==> src/rtl/core_mem_requester_if.sv <==
// core_mem_requester_if: MEM-stage and arbiter-side signals of one core's memory requester
interface core_mem_requester_if;
    logic        mem_valid;
    logic        mem_we;
    logic [31:0] mem_addr;
    logic [31:0] mem_wdata;
    logic        stall;
    logic        done;
    logic        err;
    logic [31:0] load_data;
    logic        core_req;
    logic [31:0] core_addr;
    logic [31:0] core_wdata;
    logic        core_memwrite;
    logic        core_memread;
    logic        core_grant;
    logic [31:0] core_rdata;
    modport master (
        output mem_valid, mem_we, mem_addr, mem_wdata, core_grant, core_rdata,
        input  stall, done, err, load_data, core_req, core_addr, core_wdata, core_memwrite, core_memread
    );
    modport slave (
        input  mem_valid, mem_we, mem_addr, mem_wdata, core_grant, core_rdata,
        output stall, done, err, load_data, core_req, core_addr, core_wdata, core_memwrite, core_memread
    );
endinterface

==> src/rtl/core_mem_requester.sv <==
// core_mem_requester: per-core initiator that registers one load/store and waits for the arbiter grant
// The arbiter-side bus is decoded from state so a lingering grant outside WAIT cannot repeat an access.
module core_mem_requester #(
    parameter int TIMEOUT_CYCLES = 255
) (
    input logic                 clk,
    input logic                 rst,
    core_mem_requester_if.slave bus
);
    typedef enum logic [1:0] {IDLE, WAIT, RESP} state_t;
    state_t      r_state;
    logic [31:0] r_addr;
    logic [31:0] r_wdata;
    logic [31:0] r_load_data;
    logic        r_we;
    logic        r_err;
    logic [15:0] r_cnt;
    logic        w_wait;
    logic        w_timeout;
    assign w_wait    = r_state == WAIT;
    assign w_timeout = TIMEOUT_CYCLES != 0 && int'({16'd0, r_cnt}) + 1 >= TIMEOUT_CYCLES;
    always_ff @(posedge clk or negedge rst) begin
        if (!rst) begin
            r_state     <= IDLE;
            r_addr      <= '0;
            r_wdata     <= '0;
            r_load_data <= '0;
            r_we        <= 1'b0;
            r_err       <= 1'b0;
            r_cnt       <= '0;
        end else begin
            case (r_state)
                IDLE: if (bus.mem_valid) begin
                    if (bus.mem_addr[1:0] == 2'b00) begin
                        r_addr  <= bus.mem_addr;
                        r_wdata <= bus.mem_wdata;
                        r_we    <= bus.mem_we;
                        r_cnt   <= '0;
                        r_state <= WAIT;
                    end else begin
                        r_err   <= 1'b1;
                        r_state <= RESP;
                    end
                end
                WAIT: if (bus.core_grant) begin
                    if (!r_we) r_load_data <= bus.core_rdata;
                    r_cnt   <= '0;
                    r_state <= RESP;
                end else if (w_timeout) begin
                    r_err       <= 1'b1;
                    r_load_data <= '0;
                    r_cnt       <= '0;
                    r_state     <= RESP;
                end else if (r_cnt != 16'hFFFF) begin
                    r_cnt <= r_cnt + 16'd1;
                end
                default: begin
                    r_err   <= 1'b0;
                    r_state <= IDLE;
                end
            endcase
        end
    end
    assign bus.stall         = w_wait || (r_state == IDLE && bus.mem_valid);
    assign bus.done          = r_state == RESP;
    assign bus.err           = r_err;
    assign bus.load_data     = r_load_data;
    assign bus.core_req      = w_wait;
    assign bus.core_addr     = w_wait ? r_addr : '0;
    assign bus.core_wdata    = w_wait ? r_wdata : '0;
    assign bus.core_memwrite = w_wait && r_we;
    assign bus.core_memread  = w_wait && !r_we;
endmodule
==> src/flat_wrapper.sv <==
// flat-port wrapper written by rule: the top's interface ports become plain ports
module core_mem_requester_flat 
#(
    parameter int TIMEOUT_CYCLES = 255
)
  (clk, rst, bus_mem_valid, bus_mem_we, bus_mem_addr, bus_mem_wdata, bus_core_grant, bus_core_rdata, bus_stall, bus_done, bus_err, bus_load_data, bus_core_req, bus_core_addr, bus_core_wdata, bus_core_memwrite, bus_core_memread);
  core_mem_requester_if bus_i ();
  input logic clk;
  input logic rst;
  input wire logic [$bits(bus_i.mem_valid)-1:0] bus_mem_valid;
  input wire logic [$bits(bus_i.mem_we)-1:0] bus_mem_we;
  input wire logic [$bits(bus_i.mem_addr)-1:0] bus_mem_addr;
  input wire logic [$bits(bus_i.mem_wdata)-1:0] bus_mem_wdata;
  input wire logic [$bits(bus_i.core_grant)-1:0] bus_core_grant;
  input wire logic [$bits(bus_i.core_rdata)-1:0] bus_core_rdata;
  output wire logic [$bits(bus_i.stall)-1:0] bus_stall;
  output wire logic [$bits(bus_i.done)-1:0] bus_done;
  output wire logic [$bits(bus_i.err)-1:0] bus_err;
  output wire logic [$bits(bus_i.load_data)-1:0] bus_load_data;
  output wire logic [$bits(bus_i.core_req)-1:0] bus_core_req;
  output wire logic [$bits(bus_i.core_addr)-1:0] bus_core_addr;
  output wire logic [$bits(bus_i.core_wdata)-1:0] bus_core_wdata;
  output wire logic [$bits(bus_i.core_memwrite)-1:0] bus_core_memwrite;
  output wire logic [$bits(bus_i.core_memread)-1:0] bus_core_memread;
  assign bus_i.mem_valid = bus_mem_valid;
  assign bus_i.mem_we = bus_mem_we;
  assign bus_i.mem_addr = bus_mem_addr;
  assign bus_i.mem_wdata = bus_mem_wdata;
  assign bus_i.core_grant = bus_core_grant;
  assign bus_i.core_rdata = bus_core_rdata;
  assign bus_stall = bus_i.stall;
  assign bus_done = bus_i.done;
  assign bus_err = bus_i.err;
  assign bus_load_data = bus_i.load_data;
  assign bus_core_req = bus_i.core_req;
  assign bus_core_addr = bus_i.core_addr;
  assign bus_core_wdata = bus_i.core_wdata;
  assign bus_core_memwrite = bus_i.core_memwrite;
  assign bus_core_memread = bus_i.core_memread;
  core_mem_requester #(.TIMEOUT_CYCLES(TIMEOUT_CYCLES)) u_core (.clk(clk), .rst(rst), .bus(bus_i));
endmodule
==> config.mk <==
export PLATFORM = asap7
export DESIGN_NAME = core_mem_requester_flat
export DESIGN_NICKNAME = d
export VERILOG_FILES = /design/src/rtl/core_mem_requester_if.sv /design/src/rtl/core_mem_requester.sv /design/src/flat_wrapper.sv
export SDC_FILE = /design/constraint.sdc
export NUM_CORES = 1
export LEC_CHECK = 0
export ABC_CLOCK_PERIOD_IN_PS = 380
export BUFFER_PORTS_ARGS = -buffer_cell BUFx2_ASAP7_75t_R
export CORE_ASPECT_RATIO = 0.6
export CORE_MARGIN = 1
export CORE_UTILIZATION = 31
export CORNER = TC
export DETAILED_ROUTE_END_ITERATION = 16
export GPL_ROUTABILITY_DRIVEN = 0
export PLACE_DENSITY = 0.57
export SLEW_MARGIN = 30
export SYNTH_ARGS = -nofsm -noshare
export SYNTH_HDL_FRONTEND = slang
export SYNTH_SLANG_ARGS = --single-unit
==> constraint.sdc <==
# times in ps, capacitances in fF
create_clock -name clk -period 380 [get_ports clk]
set_input_delay 76 -clock clk [delete_from_list [all_inputs] [get_ports clk]]
set_output_delay 76 -clock clk [all_outputs]
set_load 1 [all_outputs]
==> reports/metrics.yaml, run 1 <==
cells_and_area:
  mostFrequentLayoutCells: "BUFx2, NOR2x1, DFFASRHQNx1, TIEHIx1, AO21x1"
  antenna_cells: 0
  final_core_util_pct: 42.0
  synthToLayoutAreaGrowth_pct: 33.2
  nets: 871
  fillers: 1115
  drive_gt1_share_pct: 33.0
  final_common_cell: "BUFx2"
sta:
  setup_tns_ps: 0
  post-route-period-util_pct: 92.2
  rsz0062_at_grt: "false"
  finalSetupViolCount: 0
  maxSlewViolCount: 0
  relSlewSlack_pct: 42.6
  clock_skew_ps: 5.64
  worst_pin_slew_ps: 184
  fmax_ghz: 2.86
  hold_violations: 0
  fin_crit_ps: 350
floorplanning:
  dieArea_um2: 298
  coreArea_um2: 227
  io_pins: 203
  die_w_um: 21.6
  start_util_pct: 31.5
  die_h_um: 13.8
  num_rows: 43
clocking:
  cts_sinks: 108
  hold_buffers: 0
  clk_pin_slew_ps: 33
  cts_buffers: 9
  htree_levels: 3
  clockBufferDepth: 2
  clkLatencyLatePin_ps: 69
  clock-root-buffer: "BUFx4"
  cts_tree: "built"
setup_path:
  crit_chain: "INVx2 > NAND2x2 > BUFx10 > NOR2x1 > BUFx2"
  critPathBufInv: 3
  r2r_slack_ps: 63
  crit_required_ps: 304
  endpoint_kind: "primary output"
  cp.arrival_ps: 274
  worstPathMaxFanout: 21
  startpoint_type: "flip-flop"
  reg2reg_depth: 5
  reg2reg_from: "u_core.r_state[1]"
  crit_family: "buffers and inverters"
  critPathMaxStageDelay_ps: 69
  worst_r2r_endpoint: "u_core.r_addr[15]"
  crit_path_top_delay_cell: "DFFASRHQNx1"
  path_class: "reg -> out"
route:
  routed_wl_um: 1720
  ant_nets: 0
  drt_first_iter_violations: 136
  wl_per_cell_um: 2.00
  drc: 0
  dr.pass1.iters: 4
  vias: 5524
  vias_per_cell: 6.42
logic_synthesis:
  syn-instance-count: 462
  syn_avg_cell_area_um2: 0.155
  synth_cell_type_count: 31
  ys_ff_latch: 108
  synth-seq-area-share_pct: 57.2
  yosysWarnings: 1
  netlist_area_um2: 71.6
run_status:
  status: "completed"
global_routing:
  grt_pass1_wl_um: 2730
  grt_usage_pct: 7.12
  grt_pass1_vias: 5341
  gr-total-overflow: 0
  grt_max_degree: 49
placement:
  dp_hpwl_um: 1320
  port_buffers: 202
hold_path:
  worstHoldPathType: "in -> async"
pwr:
  power_density_nw_per_um2: 10700
  irDropWorstVdd_uv: 4000
  power.leakage_nw: 63.2
flow_run:
  cap_violations: 0
-- worst reg2reg max path, stage by stage, from the launching register on --
cell	delay [ps]
DFFASRHQNx1	74
BUFx3	31
AND2x2	28
AND3x1	71
BUFx10	58
AO21x1	38
-- logic make-up after synthesis --
| family | share of synthesized area (%) |
|---|---|
| xor+xnor | 0.224 |
| compound gates | 15.7 |
| simple gates | 20.0 |
| buf+inv | 6.76 |
| flops | 57.2 |
| other cells | 0.0611 |
-- state kept, by name (all words and copies together), names as in the netlist --
| signal | count |
|---|---|
| u_core.bus.load_data | 32 |
| u_core.r_we | 1 |
| u_core.r_cnt | 8 |
| u_core.r_addr | 32 |
| u_core.bus.err | 1 |
| u_core.r_wdata | 32 |
| u_core.r_state | 2 |
-- worst max-delay path by stage --
stage / from / to / cells after the start
6_report: u_core.r_state[0] / bus_core_wdata[23] / 5
5_1_grt: u_core.r_state[0] / bus_core_wdata[23] / 5
4_1_cts: u_core.r_state[0] / bus_core_addr[29] / 5
3_5_place_dp: u_core.r_state[1] / bus_core_addr[29] / 4
3_3_place_gp: u_core.r_state[1] / bus_core_addr[29] / 4
2_1_floorplan: u_core.r_state[0] / bus_core_addr[0] / 5
-- metrics by stage --
stage	instance area, um2	cells	worst slack, ps	power (W)	hold slack [ps]
global route	95.4	861	9.92	0.00106	11.8
detailed placement	92.7	843	60.9	0.000829	61.8
CTS	95.2	860	5.79	0.00103	16.5
floorplan	76.3	569	73.9	0.000713	54.8
global placement	92.7	843	62.0	0.000825	62.0
finish	95.4	861	29.8	0.00102	13.2
-- Yosys cell counts --
library cell | count | area, um2
NOR2x1 | 131 | 11.5
DFFASRHQNx1 | 108 | 40.9
AO21x1 | 64 | 5.60
INVx1 | 48 | 2.10
AO32x1 | 34 | 3.97
BUFx2 | 16 | 1.17
BUFx3 | 11 | 0.962
AND2x2 | 8 | 0.700
AND3x1 | 4 | 0.350
AND4x1 | 4 | 0.408
OR3x1 | 4 | 0.350
AO221x1 | 3 | 0.437
BUFx6f | 3 | 0.437
OA21x2 | 3 | 0.306
OR4x1 | 3 | 0.306
NAND2x1 | 2 | 0.175
OA211x2 | 2 | 0.233
AND5x1 | 1 | 0.117
AO22x1 | 1 | 0.131
AOI211x1 | 1 | 0.175
AOI22x1 | 1 | 0.146
BUFx4f | 1 | 0.117
INVx2 | 1 | 0.0583
NAND3x1 | 1 | 0.160
OAI21x1 | 1 | 0.117
OAI22x1 | 1 | 0.146
OR2x2 | 1 | 0.0875
OR3x2 | 1 | 0.102
OR5x1 | 1 | 0.117
TIEHIx1 | 1 | 0.0437
XNOR2x2 | 1 | 0.160
-- routing by layer --
metal | up-vias | wire, um | global-route usage [%]
M6 | 0 | 0 | 0
M7 | - | 0 | 0
M5 | 0 | 123 | 3.31
M2 | 2984 | 619 | 15.3
M4 | 154 | 182 | 3.44
M3 | 349 | 795 | 13.2
M1 | 2037 | - | -
-- area by class of cell --
class	count	area [um2]	share of cell area, %
tie cells	108	4.72	4.95
multi-input cells	273	25.8	27.1
clock inverters	5	0.991	1.04
repair buffers	221	16.9	17.7
inverters	49	2.17	2.28
flip-flops and latches	108	40.9	42.9
well taps	86	2.51	2.63
clock buffers	11	1.33	1.39
-- power by group --
part / internal (W) / switching (W) / leakage [nW] / total (W)
Clock: 0.0000749 / 0.000122 / 2.43 / 0.000197
Combinational: 0.000170 / 0.000145 / 42.8 / 0.000315
Sequential: 0.000435 / 0.0000692 / 18.0 / 0.000504
-- what timing repair did --
item,CTS,global route
setup endpoints to repair,64,30
cloned,0,0
setup buffers,1,1
pin swaps,0,1
resized for setup,1,3
endpoints found under the hold margin,0,0
Note: power is estimated with default switching activity, not from simulation.
==> run 2: changes to the inputs <==
- PLACE_DENSITY: 0.57 -> 0.54
- SKIP_LAST_GASP: not set -> 1
==> reports/metrics.yaml, run 2 (synthesis results as in run 1) <==
run_status:
  status: "completed"
pwr:
  power_density_nw_per_um2: 10700  # +0.62%
  irDropWorstVdd_uv: 3650  # -8.8%
  power.leakage_nw: 62.3  # -1.5%
sta:
  finalSetupViolCount: 0  # unchanged
  worst_pin_slew_ps: 146  # -38.0 ps
  post-route-period-util_pct: 95.7  # +3.5 points
  maxSlewViolCount: 0  # unchanged
  rsz0062_at_grt: "false"
  fin_crit_ps: 364  # +13.3 ps
  hold_violations: 0  # unchanged
  fmax_ghz: 2.75  # -3.7%
  clock_skew_ps: 5.40  # -0.235 ps
  relSlewSlack_pct: 54.4  # +12 points
setup_path:
  crit_required_ps: 304  # about the same
  worstPathMaxFanout: 18  # -14%
  endpoint_kind: "primary output"
  cp.arrival_ps: 288  # +13 ps
  path_class: "reg -> out"
  startpoint_type: "flip-flop"
route:
  vias: 5539  # +0.27%
  drc: 0  # unchanged
  ant_nets: 0  # unchanged
  drt_first_iter_violations: 150  # +10%
  wl_per_cell_um: 2.03  # +1.9%
  vias_per_cell: 6.46  # +0.62%
  routed_wl_um: 1750  # +1.5%
  dr.pass1.iters: 4  # unchanged
global_routing:
  grt_pass1_wl_um: 2730  # unchanged
  grt_pass1_vias: 5347  # +0.11%
  grt_max_degree: 45  # -8.2%
  gr-total-overflow: 0  # unchanged
  grt_usage_pct: 7.12  # about the same
flow_run:
  cap_violations: 0  # unchanged
cells_and_area:
  final_cells: 858  # -0.35%
  mostFrequentLayoutCells: "BUFx2, NOR2x1, DFFASRHQNx1, TIEHIx1, AO21x1"
  synthToLayoutAreaGrowth_pct: 32.1
  seq_area_um2: 40.9  # unchanged
  final_common_cell: "BUFx2"
  final_area_um2: 94.6  # -0.84%
  multi_input_area_um2: 25.8  # unchanged
  final_core_util_pct: 41.7  # -0.35 points
  fillers: 1195  # +7.2%
  nets: 868  # -0.34%
  drive_gt1_share_pct: 32.8  # -0.26 points
  antenna_cells: 0  # unchanged
floorplanning:
  num_rows: 43  # unchanged
  io_pins: 203  # unchanged
  start_util_pct: 31.5  # unchanged
  dieArea_um2: 298  # unchanged
  coreArea_um2: 227  # unchanged
  die_w_um: 21.6  # unchanged
  die_h_um: 13.8  # unchanged
clocking:
  clock-root-buffer: "BUFx4"
  htree_levels: 3  # unchanged
  cts_tree: "built"
  clockBufferDepth: 2  # unchanged
  cts_buffers: 9  # unchanged
  clkLatencyLatePin_ps: 68  # about the same
  cts_sinks: 108  # unchanged
  hold_buffers: 0  # unchanged
  clk_pin_slew_ps: 31  # -3 ps
placement:
  port_buffers: 202  # unchanged
  placed_cell_area_um2: 92.4  # -0.31%
  dp_hpwl_um: 1320  # +0.26%
  dp.cells: 841  # -0.24%
hold_path:
  worstHoldPathType: "in -> reg"
==> run 2: cell types whose count changed in the layout (fill, tap and decap cells not counted), moves of 2 or more <==
cell          before  now
CKINVDCx5p33       2    0
INVx5              2    0
BUFx3             13   10
INVx3              0    2
==> run 2: timing repair <==
action / in CTS / in global routing
pin swaps: 0 / 0
setup buffers: 0 / 1
cloned: 0 / 0
endpoints found under the setup margin: 8 / 24
hold endpoints to repair: 0 / 0
resized for setup: 2 / 4
==> run 2: routing by layer <==
layer  global-route usage (%)  vias to the layer above  routed length (um)
M1                          -                     2031                   -
M2                       15.2                     3011                 650
M3                       13.2                      329                 792
M4                       3.68                      166                 178
M5                       3.26                        2                 122
M6                      0.106                        0                   2
M7                          0                        -                   0
==> run 2: path summary, 6_finish.rpt <==
kind	startpoint	end	slack, ps	cells after the start
worst max-delay path	u_core.r_state[1]	bus_core_req	16	4
worst min-delay path	bus_mem_wdata[31]	u_core.r_wdata[31]	22	2
worst max register to register	u_core.r_cnt[3]	u_core.bus.load_data[28]	75	4
worst min register to register	u_core.r_addr[1]	u_core.r_addr[1]	62	1
max in group asynchronous	rst	u_core.r_addr[19]	250	2
min in group asynchronous	rst	u_core.bus.load_data[6]	25	1
==> run 2: where the power goes <==
group,total [W],switching (W),leakage (nW),internal [W]
registers,0.000504,0.0000685,18.0,0.000435
clock network,0.000198,0.000108,2.46,0.0000894
logic,0.000313,0.000144,41.8,0.000169
total,0.00101,0.000321,62.3,0.000693
==> run 2: through the flow <==
step	hold slack, ps	TNS, ps	power, W	setup WS (ps)
after floorplan	54.8	0	0.000713	73.9
after global placement	62.1	0	0.000823	71.7
after detailed placement	62.3	0	0.000828	67.1
after CTS	20.3	-31.9	0.00102	-4.12
after global routing	16.1	0	0.00106	0.930
final	22.3	0	0.00101	16.4
==> run 2: final cells by class <==
class / count / share of cell area, %
multi-input combinational: 273 / 27.3
tap: 86 / 2.65
clock inverter: 2 / 0.154
sequential: 108 / 43.3
clock buffer: 14 / 1.88
tie: 108 / 5.00
inverter: 49 / 2.30
timing repair buffer: 218 / 17.4
==> run 2: critical path: stages, from the launching register on <==
cell	delay [ps]
DFFASRHQNx1	85
NAND2x2	31
BUFx5	43
INVx2	27
BUFx2	28
==> run 3: changes to the inputs <==
- CTS_BUF_LIST: not set -> BUFx2_ASAP7_75t_R BUFx4_ASAP7_75t_R BUFx8_ASAP7_75t_R
==> reports/metrics.yaml, run 3 (synthesis results as in run 1) <==
run_status:
  status: "completed"
route:
  ant_nets: 0  # unchanged
  drt_first_iter_violations: 184  # +23%
  routed_wl_um: 1750  # unchanged
  dr.pass1.iters: 4  # unchanged
  vias_per_cell: 6.44  # -0.29%
  vias: 5523  # -0.29%
  wl_per_cell_um: 2.03  # unchanged
  drc: 0  # unchanged
clocking:
  hold_buffers: 0  # unchanged
  cts_tree: "built"
  cts_buffers: 9  # unchanged
  htree_levels: 3  # unchanged
  clock-root-buffer: "BUFx4"
  clkLatencyLatePin_ps: 68  # about the same
  cts_sinks: 108  # unchanged
  clockBufferDepth: 2  # unchanged
  clk_pin_slew_ps: 31  # about the same
setup_path:
  endpoint_kind: "primary output"
  path_class: "reg -> out"
  crit_required_ps: 304  # about the same
  worstPathMaxFanout: 18  # unchanged
  cp.arrival_ps: 289  # +2 ps
  startpoint_type: "flip-flop"
cells_and_area:
  final_common_cell: "BUFx2"
  antenna_cells: 0  # unchanged
  nets: 868  # unchanged
  final_core_util_pct: 41.5  # -0.20 points
  final_cells: 858  # unchanged
  mostFrequentLayoutCells: "BUFx2, NOR2x1, DFFASRHQNx1, TIEHIx1, AO21x1"
  fillers: 1198  # +0.25%
  drive_gt1_share_pct: 32.6  # -0.13 points
  synthToLayoutAreaGrowth_pct: 31.5
  final_area_um2: 94.1  # -0.48%
pwr:
  finalPower_w: 0.000984  # -3.0%
  power_density_nw_per_um2: 10500  # -2.5%
  irDropWorstVdd_uv: 3590  # -1.5%
  power.leakage_nw: 61.5  # -1.3%
sta:
  fin_crit_ps: 365  # +1.69 ps
  finalSetupViolCount: 0  # unchanged
  post-route-period-util_pct: 96.1  # +0.44 points
  fmax_ghz: 2.74  # -0.46%
  maxSlewViolCount: 0  # unchanged
  relSlewSlack_pct: 54.5  # about the same
  hold_violations: 0  # unchanged
  worst_pin_slew_ps: 146  # -0.0836 ps
  clock_skew_ps: 5.13  # -0.268 ps
floorplanning:
  die_w_um: 21.6  # unchanged
  num_rows: 43  # unchanged
  dieArea_um2: 298  # unchanged
  coreArea_um2: 227  # unchanged
  io_pins: 203  # unchanged
  start_util_pct: 31.5  # unchanged
  die_h_um: 13.8  # unchanged
global_routing:
  gr-total-overflow: 0  # unchanged
  grt_usage_pct: 7.12  # about the same
  grt_pass1_vias: 5353  # +0.11%
  grt_max_degree: 45  # unchanged
  grt_pass1_wl_um: 2730  # unchanged
flow_run:
  cap_violations: 0  # unchanged
placement:
  dp_hpwl_um: 1320  # unchanged
  dp.cells: 841  # unchanged
  placed_cell_area_um2: 92.4  # unchanged
  port_buffers: 202  # unchanged
hold_path:
  worstHoldPathType: "in -> reg"
[run 3: cell count changes in the layout (fill, tap and decap cells not counted)]
cell | before | now
BUFx10 | 3 | 0
INVx1 | 47 | 48
INVx2 | 2 | 4
[run 3: critical path, cell delays in order (launching register included)]
cell	delay, ps
DFFASRHQNx1	65
INVx1	34
NAND2x2	21
BUFx5	41
INVx2	30
BUFx2	27
[run 3: metal layers]
layer  vias up  GRT usage (%)  routed length, um
M2        2995           15.2                650
M6           0          0.106                  2
M7           -              0                  0
M5           2           3.26                122
M3         329           13.2                792
M4         166           3.68                178
M1        2031              -                  -
[run 3: layout make-up]
cell class / instances / area, um2 / share of cell area (%)
multi-input cells: 273 / 25.8 / 27.4
tie cells: 108 / 4.72 / 5.02
well taps: 86 / 2.51 / 2.66
inverters: 49 / 2.16 / 2.29
flip-flops and latches: 108 / 40.9 / 43.5
repair buffers: 218 / 16.5 / 17.5
clock buffers: 11 / 1.17 / 1.24
clock inverters: 5 / 0.321 / 0.341
[run 3: final timing paths]
| path | from | to | slack (ps) | depth (start not counted) |
|---|---|---|---|---|
| min | bus_mem_wdata[31] | u_core.r_wdata[31] | 22 | 2 |
| max reg2reg | u_core.r_cnt[3] | u_core.bus.load_data[28] | 77 | 4 |
| max in group asynchronous | rst | u_core.r_addr[19] | 250 | 2 |
| min reg2reg | u_core.r_addr[1] | u_core.r_addr[1] | 62 | 1 |
| min in group asynchronous | rst | u_core.bus.load_data[6] | 24 | 1 |
| max | u_core.r_state[0] | bus_core_req | 15 | 5 |
[run 3: timing repair]
| action | CTS | global route |
|---|---|---|
| gates resized for setup | 2 | 3 |
| endpoints found under the hold margin | 0 | 0 |
| setup buffers | 0 | 1 |
| endpoints found under the setup margin | 8 | 24 |
[run 3: power by group]
part | internal [W] | switching (W) | leakage (nW)
Combinational | 0.000168 | 0.000144 | 41.8
Sequential | 0.000435 | 0.0000684 | 18.0
Clock | 0.0000585 | 0.000109 | 1.69
[run 3: metrics by stage]
step	setup TNS (ps)	hold slack [ps]	setup slack, ps
3_5_place_dp	0	62.3	67.1
2_1_floorplan	0	54.8	73.9
6_report	0	22.2	14.8
4_1_cts	-31.9	20.3	-4.12
5_1_grt	-0.506	16.1	-0.506
3_3_place_gp	0	62.1	71.7
